$ cat src/rtl/monopix_pkg.sv
// Shared types, widths and data-word packing for the MONOPIX matrix/readout model.
package monopix_pkg;

  localparam int unsigned N_COL  = 36;
  localparam int unsigned N_ROW  = 129;
  localparam int unsigned TS_W   = 8;
  localparam int unsigned COL_W  = 6;
  localparam int unsigned ROW_W  = 8;
  localparam int unsigned N_PIX  = N_COL * N_ROW;
  localparam int unsigned IDX_W  = $clog2(N_PIX);
  localparam int unsigned DATA_W = COL_W + ROW_W + 2 * TS_W;

  // Alternating 10 pattern, MSB first, truncated to the data word width
  localparam logic [DATA_W-1:0] TEST_WORD = DATA_W'({(DATA_W / 2 + 1){2'b10}} >> 2);

  typedef enum logic [1:0] {
    IDLE  = 2'd0,
    BUSY  = 2'd1,
    READY = 2'd2
  } pix_state_t;

  function automatic logic [DATA_W-1:0] pack_word(
    input logic [COL_W-1:0] col,
    input logic [ROW_W-1:0] row,
    input logic [TS_W-1:0]  le,
    input logic [TS_W-1:0]  te
  );
    return {col, row, le, te};
  endfunction

endpackage

$ cat src/rtl/monopix_pixel.sv
// One MONOPIX pixel: edge detection on the discriminated hit and an
// IDLE/BUSY/READY capture FSM holding leading/trailing-edge gray timestamps.
module monopix_pixel
  import monopix_pkg::*;
(
  input  logic            Clk_BX,
  input  logic            Reset,
  input  logic            i_hit,
  input  logic            i_freeze,
  input  logic [TS_W-1:0] i_gray,
  input  logic            i_pop,
  output logic            o_ready,
  output logic [TS_W-1:0] o_le,
  output logic [TS_W-1:0] o_te
);

  pix_state_t r_state;
  logic       r_hit_d;
  logic       w_rise;
  logic       w_fall;

  assign w_rise  = i_hit & ~r_hit_d;
  assign w_fall  = ~i_hit & r_hit_d;
  assign o_ready = (r_state == READY);

  always_ff @(posedge Clk_BX) begin
    if (Reset) begin
      r_state <= IDLE;
      r_hit_d <= 1'b0;
      o_le    <= '0;
      o_te    <= '0;
    end else begin
      r_hit_d <= i_hit;
      case (r_state)
        IDLE: begin
          if (w_rise && !i_freeze) begin
            r_state <= BUSY;
            o_le    <= i_gray;
          end
        end
        // Trailing edge is captured regardless of FREEZE
        BUSY: begin
          if (w_fall) begin
            r_state <= READY;
            o_te    <= i_gray;
          end
        end
        READY: begin
          if (i_pop) r_state <= IDLE;
        end
        default: r_state <= IDLE;
      endcase
    end
  end

endmodule

$ cat config.mk
export PLATFORM = ihp-sg13g2
export DESIGN_NAME = monopix_pixel
export DESIGN_NICKNAME = d
export VERILOG_FILES = /design/src/rtl/monopix_pkg.sv /design/src/rtl/monopix_pixel.sv
export SDC_FILE = /design/constraint.sdc
export NUM_CORES = 1
export LEC_CHECK = 0
export ABC_AREA = 1
export BUFFER_PORTS_ARGS = -buffer_cell sg13g2_buf_4
export CAP_MARGIN = 20
export CORE_MARGIN = 20
export CORE_UTILIZATION = 30
export DETAILED_ROUTE_END_ITERATION = 8
export GPL_TIMING_DRIVEN = 1
export PLACE_DENSITY = 0.54
export SYNTH_ARGS = -nofsm -noshare
export SYNTH_HDL_FRONTEND = slang
export SYNTH_SLANG_ARGS = --single-unit
$ cat constraint.sdc
create_clock -name Clk_BX -period 1.1 [get_ports Clk_BX]
set_input_delay 0.22 -clock Clk_BX [delete_from_list [all_inputs] [get_ports Clk_BX]]
set_output_delay 0.22 -clock Clk_BX [all_outputs]
set_load 0.01 [all_outputs]
$ cat ihp-sg13g2_excerpts/config.mk
# Excerpt of ihp-sg13g2/config.mk
# A value set with ?= is a default, which the design's own settings replace.
export DONT_USE_CELLS += \
sg13g2_lgcp_1 \
sg13g2_sighold \
sg13g2_slgcp_1 \
sg13g2_dfrbp_2
export CORE_MARGIN ?= 17.5
export PLACE_DENSITY ?= 0.65
export MIN_ROUTING_LAYER    ?= Metal2
export MAX_ROUTING_LAYER    ?= Metal5
$ cat ihp-sg13g2_excerpts/tech.lef
# Excerpt of ihp-sg13g2/lef/sg13g2_tech.lef
LAYER Metal1
  TYPE ROUTING ;
  DIRECTION HORIZONTAL ;
  PITCH 0.42 ;
  WIDTH 0.16 ;
END Metal1
LAYER Metal2
  TYPE ROUTING ;
  DIRECTION VERTICAL ;
  PITCH 0.48 ;
  WIDTH 0.20 ;
END Metal2
LAYER Metal3
  TYPE ROUTING ;
  DIRECTION HORIZONTAL ;
  PITCH 0.42 ;
  WIDTH 0.20 ;
END Metal3
LAYER Metal4
  TYPE ROUTING ;
  DIRECTION VERTICAL ;
  PITCH 0.48 ;
  WIDTH 0.20 ;
END Metal4
LAYER Metal5
  TYPE ROUTING ;
  DIRECTION HORIZONTAL ;
  PITCH 0.42 ;
  WIDTH 0.20 ;
END Metal5
# Excerpt of ihp-sg13g2/lef/sg13g2_stdcell.lef
SITE CoreSite
  CLASS CORE ;
  SIZE 0.48 BY 3.78 ;
END CoreSite
$ cat ihp-sg13g2_excerpts/setRC.tcl
# Excerpt of ihp-sg13g2/setRC.tcl
# kohm/um and pF/um, for estimates until the routed wires are extracted.
set_layer_rc -layer Metal2 -resistance 2.53519E-03 -capacitance 1.69121E-04
set_layer_rc -layer Metal3 -resistance 1.54329E-03 -capacitance 1.82832E-04
set_layer_rc -layer Metal4 -resistance 6.31424E-04 -capacitance 1.66454E-04
set_layer_rc -layer Metal5 -resistance 6.84051E-04 -capacitance 8.57431E-05
set_wire_rc -signal -resistance 2.07259E-03 -capacitance 1.73072E-04
set_wire_rc -clock -resistance 2.48603E-03 -capacitance 1.44812E-04
$ cat ihp-sg13g2_excerpts/cells.lib
/* Excerpt of the cell library that the flow read, with its values unchanged. It holds, for a
   selection of cell families, the type with the most total area after synthesis of the first run.
   It also covers part of the worst setup path after layout of the first run. Some of that path's
   arcs have their delay table, with only the index points near the path's slews and loads.
   Everything else is left out. */
/* ihp-sg13g2/lib/sg13g2_stdcell_typ_1p20V_25C.lib */
library (sg13g2_stdcell_typ_1p20V_25C) {
  delay_model : table_lookup;
  capacitive_load_unit (1,pf);
  leakage_power_unit : "1pW";
  time_unit : "1ns";
  voltage_unit : "1V";
  nom_temperature : 25;
  nom_voltage : 1.2;
  operating_conditions (sg13g2_stdcell_typ_1p20V_25C) {
    process : 1;
    temperature : 25;
    voltage : 1.2;
  }
  lu_table_template (TIMING_DELAY_7x7ds1) {
    variable_1 : input_net_transition;
    variable_2 : total_output_net_capacitance;
  }
  cell (sg13g2_a21oi_1) {
    area : 9.072;
    cell_leakage_power : 114.477;
    pin (Y) {
      direction : "output";
      function : "!((A1*A2)+B1)";
      max_capacitance : 0.3;
    }
    pin (A1) {
      direction : "input";
      capacitance : 0.00301392;
    }
    pin (A2) {
      direction : "input";
      capacitance : 0.00304949;
    }
    pin (B1) {
      direction : "input";
      capacitance : 0.00287829;
    }
  }
  cell (sg13g2_buf_4) {
    area : 14.5152;
    pin (X) {
      direction : "output";
      function : "A";
      max_capacitance : 1.2;
      timing () {
        related_pin : "A";
        timing_sense : positive_unate;
        timing_type : combinational;
        cell_rise (TIMING_DELAY_7x7ds1) {
          index_1 ("0.0186, 0.0966, 0.174");
          index_2 ("0.001, 0.0936");
          values ( \
            "0.0708627, 0.146472", \
            "0.112562, 0.189354", \
            "0.142069, 0.221334" \
          );
        }
      }
    }
    pin (A) {
      direction : "input";
      capacitance : 0.00370215;
    }
  }
  cell (sg13g2_dfrbpq_1) {
    area : 48.9888;
    cell_leakage_power : 510.516;
    pin (Q) {
      direction : "output";
      function : "IQ";
      max_capacitance : 0.3;
      timing () {
        related_pin : "CLK";
        timing_sense : non_unate;
        timing_type : rising_edge;
        cell_rise (TIMING_DELAY_7x7ds1) {
          index_1 ("0.0186, 0.0966, 0.174");
          index_2 ("0.001, 0.0234");
          values ( \
            "0.156312, 0.221556", \
            "0.193883, 0.259702", \
            "0.219552, 0.28525" \
          );
        }
      }
    }
    pin (CLK) {
      direction : "input";
      capacitance : 0.00276968;
    }
    pin (D) {
      direction : "input";
      capacitance : 0.00141962;
    }
    pin (RESET_B) {
      direction : "input";
      capacitance : 0.00508666;
    }
    ff (IQ,IQN) {
      clear : "RESET_B'";
      clocked_on : "CLK";
      next_state : "D";
    }
  }
  cell (sg13g2_inv_1) {
    area : 5.4432;
    cell_leakage_power : 63.0032;
    pin (Y) {
      direction : "output";
      function : "!(A)";
      max_capacitance : 0.3;
    }
    pin (A) {
      direction : "input";
      capacitance : 0.00286745;
    }
  }
  cell (sg13g2_nand3_1) {
    area : 9.072;
    cell_leakage_power : 87.1848;
    pin (Y) {
      direction : "output";
      function : "!(A*B*C)";
      max_capacitance : 0.3;
    }
    pin (A) {
      direction : "input";
      capacitance : 0.00287977;
    }
    pin (B) {
      direction : "input";
      capacitance : 0.00300949;
    }
    pin (C) {
      direction : "input";
      capacitance : 0.00297917;
    }
  }
  cell (sg13g2_nor2b_1) {
    area : 9.072;
    pin (Y) {
      direction : "output";
      function : "!(A+!B_N)";
      max_capacitance : 0.3;
      timing () {
        related_pin : "B_N";
        timing_sense : positive_unate;
        timing_type : combinational;
        cell_rise (TIMING_DELAY_7x7ds1) {
          index_1 ("0.0186, 0.0966");
          index_2 ("0.001, 0.0234");
          values ( \
            "0.0718906, 0.203199", \
            "0.105429, 0.236985" \
          );
        }
      }
    }
    pin (A) {
      direction : "input";
      capacitance : 0.00292348;
    }
    pin (B_N) {
      direction : "input";
      capacitance : 0.00226593;
    }
  }
  cell (sg13g2_nor2b_2) {
    area : 12.7008;
    cell_leakage_power : 219.031;
    pin (Y) {
      direction : "output";
      function : "!(A+!B_N)";
      max_capacitance : 0.6;
    }
    pin (A) {
      direction : "input";
      capacitance : 0.00567165;
    }
    pin (B_N) {
      direction : "input";
      capacitance : 0.00268047;
    }
  }
}
# [The excerpt's cells in the synthesized netlist of the first run]
[synth_cell_usage] cell_type="dfrbpq_1" count=19 area_um2=930.8
[synth_cell_usage] cell_type="nand3_1" count=16 area_um2=145.2
[synth_cell_usage] cell_type="nor2b_2" count=8 area_um2=101.6
[synth_cell_usage] cell_type="a21oi_1" count=10 area_um2=90.7
[synth_cell_usage] cell_type="inv_1" count=10 area_um2=54.4
[synth_cell_usage] cell_type="nor2b_1" count=2 area_um2=18.1
[synth_cell_usage] cell_type="types not in the excerpt (10)" count=36 area_um2=308.4
[synth_cell_usage] cell_type="total" count=101 area_um2=1649.3

# [Worst setup path after layout of the first run, arc by arc]
# Loads are pin plus wire capacitance. Wire resistance can move a delay away from a plain table lookup.
[layout_path_start] path_kind="reg2out" launch_clk_at_ns=0.1887
[layout_path_arcs] cell_type="dfrbpq_1" arc="CLK -> Q" edge_in_out="rise -> rise" wire_delay_in_ns=0.0000 input_transition_ns=0.0425 load_pF=0.0147 arc_delay_ns=0.2077 out_arrival_ns=0.3964
[layout_path_arcs] cell_type="nor2b_1" arc="B_N -> Y" edge_in_out="rise -> rise" wire_delay_in_ns=0.0002 input_transition_ns=0.0681 load_pF=0.0096 arc_delay_ns=0.1439 out_arrival_ns=0.5405
[layout_path_arcs] cell_type="buf_4" arc="A -> X" edge_in_out="rise -> rise" wire_delay_in_ns=0.0001 input_transition_ns=0.0983 load_pF=0.0144 arc_delay_ns=0.1243 out_arrival_ns=0.6648
[layout_path_end] t_arrival_ns=0.6651 required_time_ns=0.8800 setup_slack_ns=0.2149

==> impl_metrics.py, run 1 <==
metrics = {
    "yosys": {
        "syn_inst": 101,
        "synth.distinct_cells": 16,
        "ys_seq_area_share_pct": 56.4,
        "ys_ff_latch": 19,
        "synth_area_sq_um": 1650,
        "yosysWarnings": 1,
        "avgSynthCellArea_sq_um": 16.3,
    },
    "cts": {
        "htreeDepth": 2,
        "ctsResizeCount": 0,
        "cts_hold_buf": 0,
        "cts_tree": "built",
        "clkSinkCount": 19,
        "clk_pin_slew_ps": 40,
        "numCtsBuffers": 5,
        "clk_latency_ps": 190,
        "root_buffer": "buf_4",
        "clock_path_buffers": 2,
        "postCtsSetupBuffers": 0,
    },
    "layout": {
        "nets": 173,
        "drive_above_1_share_pct": 30.2,
        "num_antenna_cells": 0,
        "final_common_cell": "buf_4",
        "syn2layout_area_growth_pct": 40.3,
        "final-seq-area_sq_um": 931,
        "multi_input_area_sq_um": 630,
        "final_core_util_pct": 46.0,
        "fill_cells": 321,
        "mostFrequentLayoutCells": "34 x buf_4, 19 x dfrbpq_1, 19 x tiehi, 16 x nand2_1, 16 x nand3_1",
    },
    "sta": {
        "period_minus_slack_ps": 885,
        "slew_headroom_pct": 94.2,
        "worst_slew_pin_slew_ps": 146,
        "setup_tns_ps": 0,
        "max_clock_freq_ghz": 1.13,
        "min_period_over_period_pct": 80.5,
        "fin_skew_ps": 5.26,
        "setup_viol": 0,
        "rsz0062_at_grt": "false",
        "final-max-slew-violation-count": 0,
        "drv_fanout": 0,
        "finalHoldViolCount": 0,
    },
    "floorplan": {
        "die_h_um": 114,
        "die_w_um": 114,
        "ios": 30,
        "row_count": 18,
        "taps": 0,
        "dieArea_sq_um": 13000,
        "initial_core_util_pct": 32.8,
        "core_sq_um": 5030,
    },
    "drt": {
        "drtPass1Iterations": 3,
        "route.antenna.remaining_nets": 0,
        "dr_wl_metal3_mm": 1.47,
        "wirelength_mm": 3.32,
        "post_drt_wl_per_cell_um": 20.9,
        "metal4_length_um": 0,
        "via_count": 733,
        "drtIter0Drc": 44,
        "drcViolationCount": 0,
        "drt-metal2-wl_mm": 1.85,
        "vias_per_cell": 4.61,
    },
    "power_and_ir_drop": {
        "leakage_uw": 0.180,
        "ir_drop_uv": 6420,
        "total_power_uw": 1450,
        "powerDensity_nw_per_um2": 629,
    },
    "grt": {
        "grt_max_degree": 9,
        "grt_use_total_pct": 4.06,
        "grt_pass1_wl_mm": 5.46,
        "grt.overflow.total": 0,
        "busiest_layer": "Metal2",
        "antenna_found_initial": 0,
        "grt.metal2_usage_pct": 10.3,
        "use_metal4_pct": 0,
        "grt_pass1_vias": 863,
        "use_metal3_pct": 6.42,
    },
    "job": {
        "maxCapViolCount": 0,
    },
    "setup_path": {
        "start_kind": "flop",
        "r2r-start": "r_state[0]",
        "critPathTopFamily": "flip-flops",
        "reg2reg_slack_ps": 220,
        "critPathSlowestCell": "dfrbpq_1",
        "reg2reg_depth": 4,
        "end_kind": "output port",
        "cp.required_ps": 880,
        "cpPeakStageDelay_ps": 210,
        "cp.arrival_ps": 670,
        "path_class": "reg -> out",
        "path_cells": "nor2b_1 -> buf_4",
        "crit_fanout": 3,
        "cp_num_buf_inv": 1,
        "reg2reg_to": "o_te[0]",
    },
    "min_path": {
        "hp-class": "in -> reg",
        "hold_end": "o_te[1]",
        "hold_path_depth": 2,
        "worstHoldStart": "Reset",
    },
    "outcome": {
        "status": "finished, final reports clean",
    },
    "place": {
        "place.detailed.hpwl_mm": 2.81,
        "place.gp.congestion": 0.522,
        "port_buffers": 29,
    },
}
==> cell usage after synthesis (all sizes together) <==
library cell / n / share of area, %
a21oi: 10 / 5.5
buf: 2 / 0.99
dfrbpq: 19 / 56
inv: 11 / 4.0
nand2: 18 / 8.4
nand2b: 10 / 5.5
nand3: 16 / 8.8
nor2: 3 / 1.8
nor2b: 10 / 7.3
nor3: 1 / 0.99
tiehi: 1 / 0.44
==> layer usage <==
layer | share of wire [%] | vias up
Metal5 | 0 | -
Metal4 | 0 | 0
Metal2 | 56 | 301
Metal1 | - | 432
Metal3 | 44 | 0
==> where the power goes <==
group	switching (uW)	internal, uW	total, uW
Clock	163	170	333
Sequential	8.43	964	973
Combinational	65.4	83.3	149
Total	237	1220	1450
==> through the flow <==
step	instance area (sq um)	setup slack, ps	hold slack [ps]	cells
final	2310	215	178	159
after CTS	2310	202	169	159
after global routing	2310	122	170	159
after floorplan	1780	265	273	119
after detailed placement	2240	188	301	153
after global placement	2240	200	292	153
==> worst max-delay path by stage <==
stage                   end  slack, ps        from  cells past startpoint
floorplan           o_le[0]        270    i_freeze                      4
global placement    o_te[5]        200       i_hit                      5
detailed placement  o_le[0]        190       i_hit                      7
CTS                 o_ready        200  r_state[1]                      2
global route        o_te[1]        120  r_state[0]                      4
finish              o_ready        210  r_state[1]                      2
==> registers in the layout (all words and copies together), names as in the netlist <==
name and cells:
o_te 8, r_state 2, r_hit_d 1, o_le 8
==> worst register-to-register path: cells and delay by family (launching register included) <==
| kind | cells | stage delay [ps] |
|---|---|---|
| AO/OA/AOI/OAI | 1 | 100 |
| buffers and inverters | 1 | 190 |
| flip-flops | 1 | 200 |
| AND/OR/NAND/NOR | 2 | 260 |
==> cell families (layout without fill, tap and decap cells) <==
kind of cell           count (synthesis)  count (layout)  synth area share, %
AOI/OAI and AO/OA                     10              10                 5.50
and+or+nand+nor                       58              58                 32.7
other                                  1              19                0.440
buffers and inverters                 13              53                 4.95
DFF                                   19              19                 56.4
==> layout make-up <==
cell class	count	area share [%]
Sequential cell	19	40.2
Multi-Input combinational cell	68	27.2
Timing Repair Buffer	36	20.4
Tie cell	19	5.96
Clock buffer	5	3.14
Inverter	11	2.82
Clock inverter	1	0.235
Note: power is estimated with default switching activity, not from simulation.
==> run 2, diff against run 1 <==
--- a/config.mk
+++ b/config.mk
@@ -5,7 +5,7 @@
 export SDC_FILE = /design/constraint.sdc
 export NUM_CORES = 1
 export LEC_CHECK = 0
-export ABC_AREA = 1
+export ABC_AREA = 0
 export BUFFER_PORTS_ARGS = -buffer_cell sg13g2_buf_4
 export CAP_MARGIN = 20
 export CORE_MARGIN = 20
==> constraint.sdc (replaced) <==
create_clock -name Clk_BX -period 0.9 [get_ports Clk_BX]
set_input_delay 0.18 -clock Clk_BX [delete_from_list [all_inputs] [get_ports Clk_BX]]
set_output_delay 0.18 -clock Clk_BX [all_outputs]
set_load 0.01 [all_outputs]
==> run 2 against run 1 <==
Net effect: synthesized cell count fell by 14%; register-to-register slack got worse by 140 ps; power rose by 19%; count of clock-buffer cells in the layout did not move; core utilization fell by 0.32 points; global-route usage fell by 0.22 points; setup slack got worse by 130 ps; first-iteration DRC count fell by 52%; wire length fell by 3.2%; sequential power rose by 21%; cell area fell by 0.71%; final cell count fell by 11%; highest routed layer is now Metal4.
==> impl_metrics.py, run 2 <==
metrics = {
    "yosys": {
        "syn_inst": 87,
        "synthTopCellsByCount": "19 x dfrbpq_1, 18 x nor2b_1",
        "ys_ff_latch": 19,
        "synth.distinct_cells": 19,
        "synth_area_sq_um": 1660,
        "ys_seq_area_share_pct": 56.0,
        "ys.flop_type": "dfrbpq_1",
        "yosysWarnings": 1,
        "synth_top_cell_by_area": "dfrbpq_1",
        "synthTopCellsByArea": "dfrbpq_1 56%, nor2b_1 9.8%, mux2_1 8.7%, a21oi_1 4.4%, nand3_1 4.4%",
        "synth_most_common_cell": "dfrbpq_1",
        "avgSynthCellArea_sq_um": 19.1,
        "netlist.area_leader.share_pct": 56.0,
    },
    "min_path": {
        "hp-class": "in -> reg",
        "hold_end": "r_hit_d",
        "hold_path_depth": 2,
        "worstHoldStart": "i_hit",
    },
    "power_and_ir_drop": {
        "p_comb_share_pct": 8.9,
        "leakage_uw": 0.182,
        "power_switching_uw": 259,
        "powerDensity_nw_per_um2": 752,
        "internal_power_uw": 1470,
        "power_switching_share_pct": 15.0,
        "clkPwrFrac_pct": 22.6,
        "power_frac_seq_pct": 68.5,
        "ir_drop_uv": 2190,
    },
    "drt": {
        "vias_per_cell": 5.13,
        "post_drt_wl_per_cell_um": 22.7,
        "drtPass1Iterations": 4,
        "drtIter0Drc": 21,
        "via_count": 729,
        "drcViolationCount": 0,
        "wirelength_mm": 3.22,
        "route.antenna.remaining_nets": 0,
    },
    "cts": {
        "cts_hold_buf": 0,
        "clkSinkCount": 19,
        "root_buffer": "buf_4",
        "clk_latency_ps": 190,
        "ctsResizeCount": 1,
        "clock_path_buffers": 2,
        "clk_pin_slew_ps": 40,
        "numCtsBuffers": 5,
        "postCtsSetupBuffers": 0,
        "htreeDepth": 2,
        "cts_tree": "built",
    },
    "floorplan": {
        "dieArea_sq_um": 13100,
        "ios": 30,
        "core_sq_um": 5030,
        "initial_core_util_pct": 33.0,
        "taps": 0,
        "die_w_um": 114,
        "die_h_um": 114,
        "row_count": 18,
    },
    "layout": {
        "fill_cells": 314,
        "syn2layout_area_growth_pct": 38.2,
        "finalNonFillerCells": 142,
        "nets": 156,
        "final_core_util_pct": 45.7,
        "drive_above_1_share_pct": 33.1,
        "final_common_cell": "buf_4",
        "num_antenna_cells": 0,
        "mostFrequentLayoutCells": "36 x buf_4, 19 x tiehi, 17 x nor2b_1, 17 x dfrbpq_1",
        "largestRegisters": "o_le: 8 flops, o_te: 8 flops, r_state: 2 flops",
    },
    "setup_path": {
        "cp.arrival_ps": 890,
        "cp_num_buf_inv": 0,
        "reg2reg_slack_ps": 80,
        "end_kind": "flop",
        "path_cells": "nor2_2 -> and3_2 -> mux2_1",
        "path_class": "reg -> reg",
        "crit_fanout": 8,
        "r2r-start": "r_state[0]",
        "critPathTopFamily": "simple AND/OR/NAND/NOR gates",
        "cpPeakStageDelay_ps": 230,
        "cp.required_ps": 970,
        "start_kind": "flop",
        "reg2reg_to": "o_le[1]",
        "cp.depth": 3,
        "critPathSlowestCell": "and3_2",
        "reg2reg_depth": 3,
    },
    "place": {
        "port_buffers": 29,
        "dp_cells": 136,
        "place.gp.congestion": 0.486,
    },
    "grt": {
        "grt_pass1_vias": 811,
        "grt_max_degree": 9,
        "busiest_layer": "Metal2",
        "use_metal4_pct": 0,
        "use_metal3_pct": 6.22,
        "grt.overflow.total": 0,
        "grt_pass1_wl_mm": 5.14,
        "grt.metal2_usage_pct": 9.53,
        "antenna_found_initial": 0,
        "grt_use_total_pct": 3.84,
    },
    "sta": {
        "final-max-slew-violation-count": 0,
        "drv_fanout": 0,
        "setup_viol": 0,
        "finalHoldViolCount": 0,
        "period_minus_slack_ps": 819,
        "max_clock_freq_ghz": 1.22,
        "min_period_over_period_pct": 91.0,
        "rsz0062_at_grt": "false",
        "slew_headroom_pct": 94.6,
        "fin_skew_ps": 5.33,
        "worst_slew_pin_slew_ps": 136,
    },
    "outcome": {
        "status": "finished, final reports clean",
    },
    "job": {
        "maxCapViolCount": 0,
    },
}
run 2: changes by cell type after synthesis, moves of 8 or more:
| cell | delta |
|---|---|
| nand2_1 | -16 |
| nor2b_1 | +16 |
| inv_1 | -9 |
| nand2b_1 | -9 |
| mux2_1 | +8 |
| nand3_1 | -8 |
| o21ai_1 | +8 |
run 2: final cells by class:
| type | instances | area (sq um) | area share (%) |
|---|---|---|---|
| clock buffer | 5 | 72.6 | 3.16 |
| clock inverter | 1 | 5.44 | 0.237 |
| inverter | 1 | 5.44 | 0.237 |
| multi-input combinational | 61 | 651 | 28.4 |
| sequential | 19 | 934 | 40.7 |
| tie | 19 | 138 | 6.00 |
| timing repair buffer | 36 | 490 | 21.3 |
run 2: how the worst max path moves through the flow:
stage | start | end | slack, ps
global placement | i_freeze | o_le[0] | -4
CTS | r_state[1] | o_ready | 0.06
detailed placement | i_freeze | o_le[1] | -10
global route | r_hit_d | o_te[2] | 20
finish | r_state[0] | o_le[1] | 80
floorplan | r_state[0] | o_le[0] | 160
run 2: logic make-up (layout without fill, tap and decap cells):
| kind of cell | Yosys count | count (layout) | synth area share [%] |
|---|---|---|---|
| mux | 8 | 8 | 8.73 |
| buf+inv | 6 | 43 | 4.59 |
| other cells | 1 | 19 | 0.437 |
| compound gates | 18 | 18 | 10.0 |
| simple gates | 35 | 35 | 20.2 |
| flops | 19 | 19 | 56.0 |
run 2: routing by layer:
| metal | part of all wire (%) | wire (um) | up-vias |
|---|---|---|---|
| Metal5 | 0 | 0 | - |
| Metal4 | 3.0 | 95 | 0 |
| Metal3 | 45 | 1450 | 16 |
| Metal2 | 52 | 1670 | 309 |
| Metal1 | - | - | 404 |
run 2: stage by stage:
step / total power, uW / TNS, ps / area (sq um) / setup slack (ps) / hold WS [ps]
2_1_floorplan: 1280 / 0 / 1790 / 155 / 270
4_1_cts: 1750 / 0 / 2290 / 0.0648 / 159
3_5_place_dp: 1350 / -71.3 / 2210 / -14.5 / 301
6_report: 1730 / 0 / 2300 / 80.9 / 164
5_1_grt: 1800 / 0 / 2300 / 20.7 / 153
3_3_place_gp: 1350 / -18.4 / 2210 / -3.91 / 303
run 2: power by group through the flow:
stage / clock [uW] / sequential (uW) / combinational, uW
final: 390 / 1180 / 154
after CTS: 412 / 1180 / 154
after floorplan: 0 / 1200 / 84.0
after global routing: 450 / 1180 / 170
after detailed placement: 0 / 1190 / 153
after global placement: 0 / 1190 / 153
run 2: worst register-to-register path, stage by stage, from the launching register on:
cell	delay, ps
dfrbpq_2	220
nor2_2	60
and3_2	230
mux2_1	190
==> run 3, diff against run 2 <==
--- a/config.mk
+++ b/config.mk
@@ -12,7 +12,6 @@
 export CORE_UTILIZATION = 30
 export DETAILED_ROUTE_END_ITERATION = 8
 export GPL_TIMING_DRIVEN = 1
-export PLACE_DENSITY = 0.54
 export SYNTH_ARGS = -nofsm -noshare
 export SYNTH_HDL_FRONTEND = slang
 export SYNTH_SLANG_ARGS = --single-unit
==> run 3 against run 2 <==
Net effect: first-iteration DRC count grew 90%; critical path depth shrank 1; non-clock buffer count grew 1; register-to-register slack is essentially flat; wire length grew 2.1%; setup slack gained 4.7 ps; critical endpoint is now o_ready; power is essentially flat; die area is the same.
==> impl_metrics.py, run 3 (synthesis results as in run 2) <==
metrics = {
    "outcome": {
        "status": "finished, final reports clean",
    },
    "sta": {
        "setup_tns_ps": 0,
        "drv_fanout": 0,
        "min_period_over_period_pct": 90.5,
        "slew_headroom_pct": 94.6,
        "max_clock_freq_ghz": 1.23,
        "finalHoldViolCount": 0,
        "final-max-slew-violation-count": 0,
        "worst_slew_pin_slew_ps": 134,
        "period_minus_slack_ps": 814,
        "setup_viol": 0,
        "fin_skew_ps": 3.29,
        "rsz0062_at_grt": "false",
    },
    "drt": {
        "wirelength_mm": 3.29,
        "drt-metal2-wl_mm": 1.78,
        "vias_per_cell": 5.19,
        "drcViolationCount": 0,
        "drtPass1Iterations": 4,
        "route.antenna.remaining_nets": 0,
        "drtIter0Drc": 40,
        "post_drt_wl_per_cell_um": 23.0,
        "dr_wl_metal3_mm": 1.45,
        "metal4_length_um": 51,
        "via_count": 742,
    },
    "floorplan": {
        "initial_core_util_pct": 33.0,
        "ios": 30,
        "row_count": 18,
        "die_w_um": 114,
        "die_h_um": 114,
        "dieArea_sq_um": 13100,
        "core_sq_um": 5030,
        "taps": 0,
    },
    "setup_path": {
        "cp.required_ps": 720,
        "reg2reg_depth": 3,
        "reg2reg_slack_ps": 90,
        "cp.arrival_ps": 630,
        "end_kind": "output port",
        "cp_num_buf_inv": 1,
        "r2r-start": "r_state[0]",
        "start_kind": "flop",
        "critPathSlowestCell": "dfrbpq_2",
        "path_class": "reg -> out",
        "cpPeakStageDelay_ps": 220,
        "path_cells": "nor2b_2 -> buf_4",
        "crit_fanout": 5,
        "critPathTopFamily": "flip-flops",
        "reg2reg_to": "o_le[0]",
    },
    "layout": {
        "mostFrequentLayoutCells": "35 x buf_4, 19 x tiehi, 17 x nor2b_1, 17 x dfrbpq_1",
        "syn2layout_area_growth_pct": 38.2,
        "final_common_cell": "buf_4",
        "finalNonFillerCells": 143,
        "finalInstanceArea_sq_um": 2300,
        "final_core_util_pct": 45.7,
        "drive_above_1_share_pct": 32.2,
        "num_antenna_cells": 0,
        "nets": 157,
        "largestRegisters": "o_le: 8 flops, o_te: 8 flops, r_state: 2 flops",
    },
    "place": {
        "place.gp.congestion": 0.473,
        "post_dp_cell_area_sq_um": 2210,
        "port_buffers": 29,
        "dp_cells": 137,
        "place.detailed.hpwl_mm": 2.70,
    },
    "grt": {
        "grt_pass1_wl_mm": 5.11,
        "grt_use_total_pct": 3.76,
        "grt_max_degree": 9,
        "grt_pass1_vias": 819,
        "antenna_found_initial": 0,
        "grt.overflow.total": 0,
    },
    "cts": {
        "root_buffer": "buf_4",
        "clk_latency_ps": 180,
        "htreeDepth": 2,
        "cts_hold_buf": 0,
        "cts_tree": "built",
        "clock_path_buffers": 2,
        "numCtsBuffers": 5,
        "clkSinkCount": 19,
        "clk_pin_slew_ps": 40,
    },
    "min_path": {
        "hold_end": "r_hit_d",
        "hp-class": "in -> reg",
        "worstHoldStart": "i_hit",
        "hold_path_depth": 2,
    },
    "power_and_ir_drop": {
        "power_switching_uw": 260,
        "leakage_uw": 0.184,
        "power_frac_seq_pct": 68.5,
        "power_switching_share_pct": 15.0,
        "internal_power_uw": 1470,
        "clkPwrFrac_pct": 22.6,
        "p_comb_share_pct": 8.9,
        "powerDensity_nw_per_um2": 752,
        "ir_drop_uv": 4860,
    },
    "job": {
        "maxCapViolCount": 0,
    },
}
[run 3: worst max-delay path by stage]
stage / cells after the start / to / from / slack (ps)
global placement: 4 / o_le[6] / i_freeze / 10
floorplan: 4 / o_le[0] / r_state[0] / 160
finish: 2 / o_ready / r_state[1] / 90
global route: 2 / o_ready / r_state[1] / 30
detailed placement: 4 / o_le[0] / i_freeze / -6
CTS: 3 / o_le[0] / r_state[0] / 0.03
[run 3: layer usage]
metal   GRT usage [%]  vias up  part of all wire (%)
Metal1              -      406                     -
Metal2           9.34      330                    54
Metal3           5.94        6                    44
Metal5              0        -                     0
Metal4          0.187        0                   1.6
[run 3: repair_timing]
action / in CTS / in global routing
setup buffers: 0 / 0
resized for setup: 0 / 4
hold endpoints to repair: 0 / 0
endpoints found under the setup margin: 0 / 11
[run 3: metrics by stage]
stage	setup slack [ps]	hold WS, ps	total power, uW
2_1_floorplan	155	270	1280
3_3_place_gp	10.7	305	1340
3_5_place_dp	-5.66	300	1350
4_1_cts	0.0321	161	1740
5_1_grt	31.0	156	1790
6_report	85.6	168	1730
[run 3: area by class of cell]
class,count,area (sq um)
fill,309,2730
sequential,19,934
multi-input combinational,61,651
timing repair buffer,37,490
tie,19,138
clock buffer,5,72.6
clock inverter,1,5.44
inverter,1,5.44
[run 3: power groups by stage]
stage | Sequential (uW) | Clock (uW) | Combinational (uW)
detailed placement | 1190 | 0 | 153
floorplan | 1200 | 0 | 84.0
global placement | 1190 | 0 | 151
finish | 1180 | 390 | 154
CTS | 1180 | 405 | 153
global route | 1180 | 440 | 168
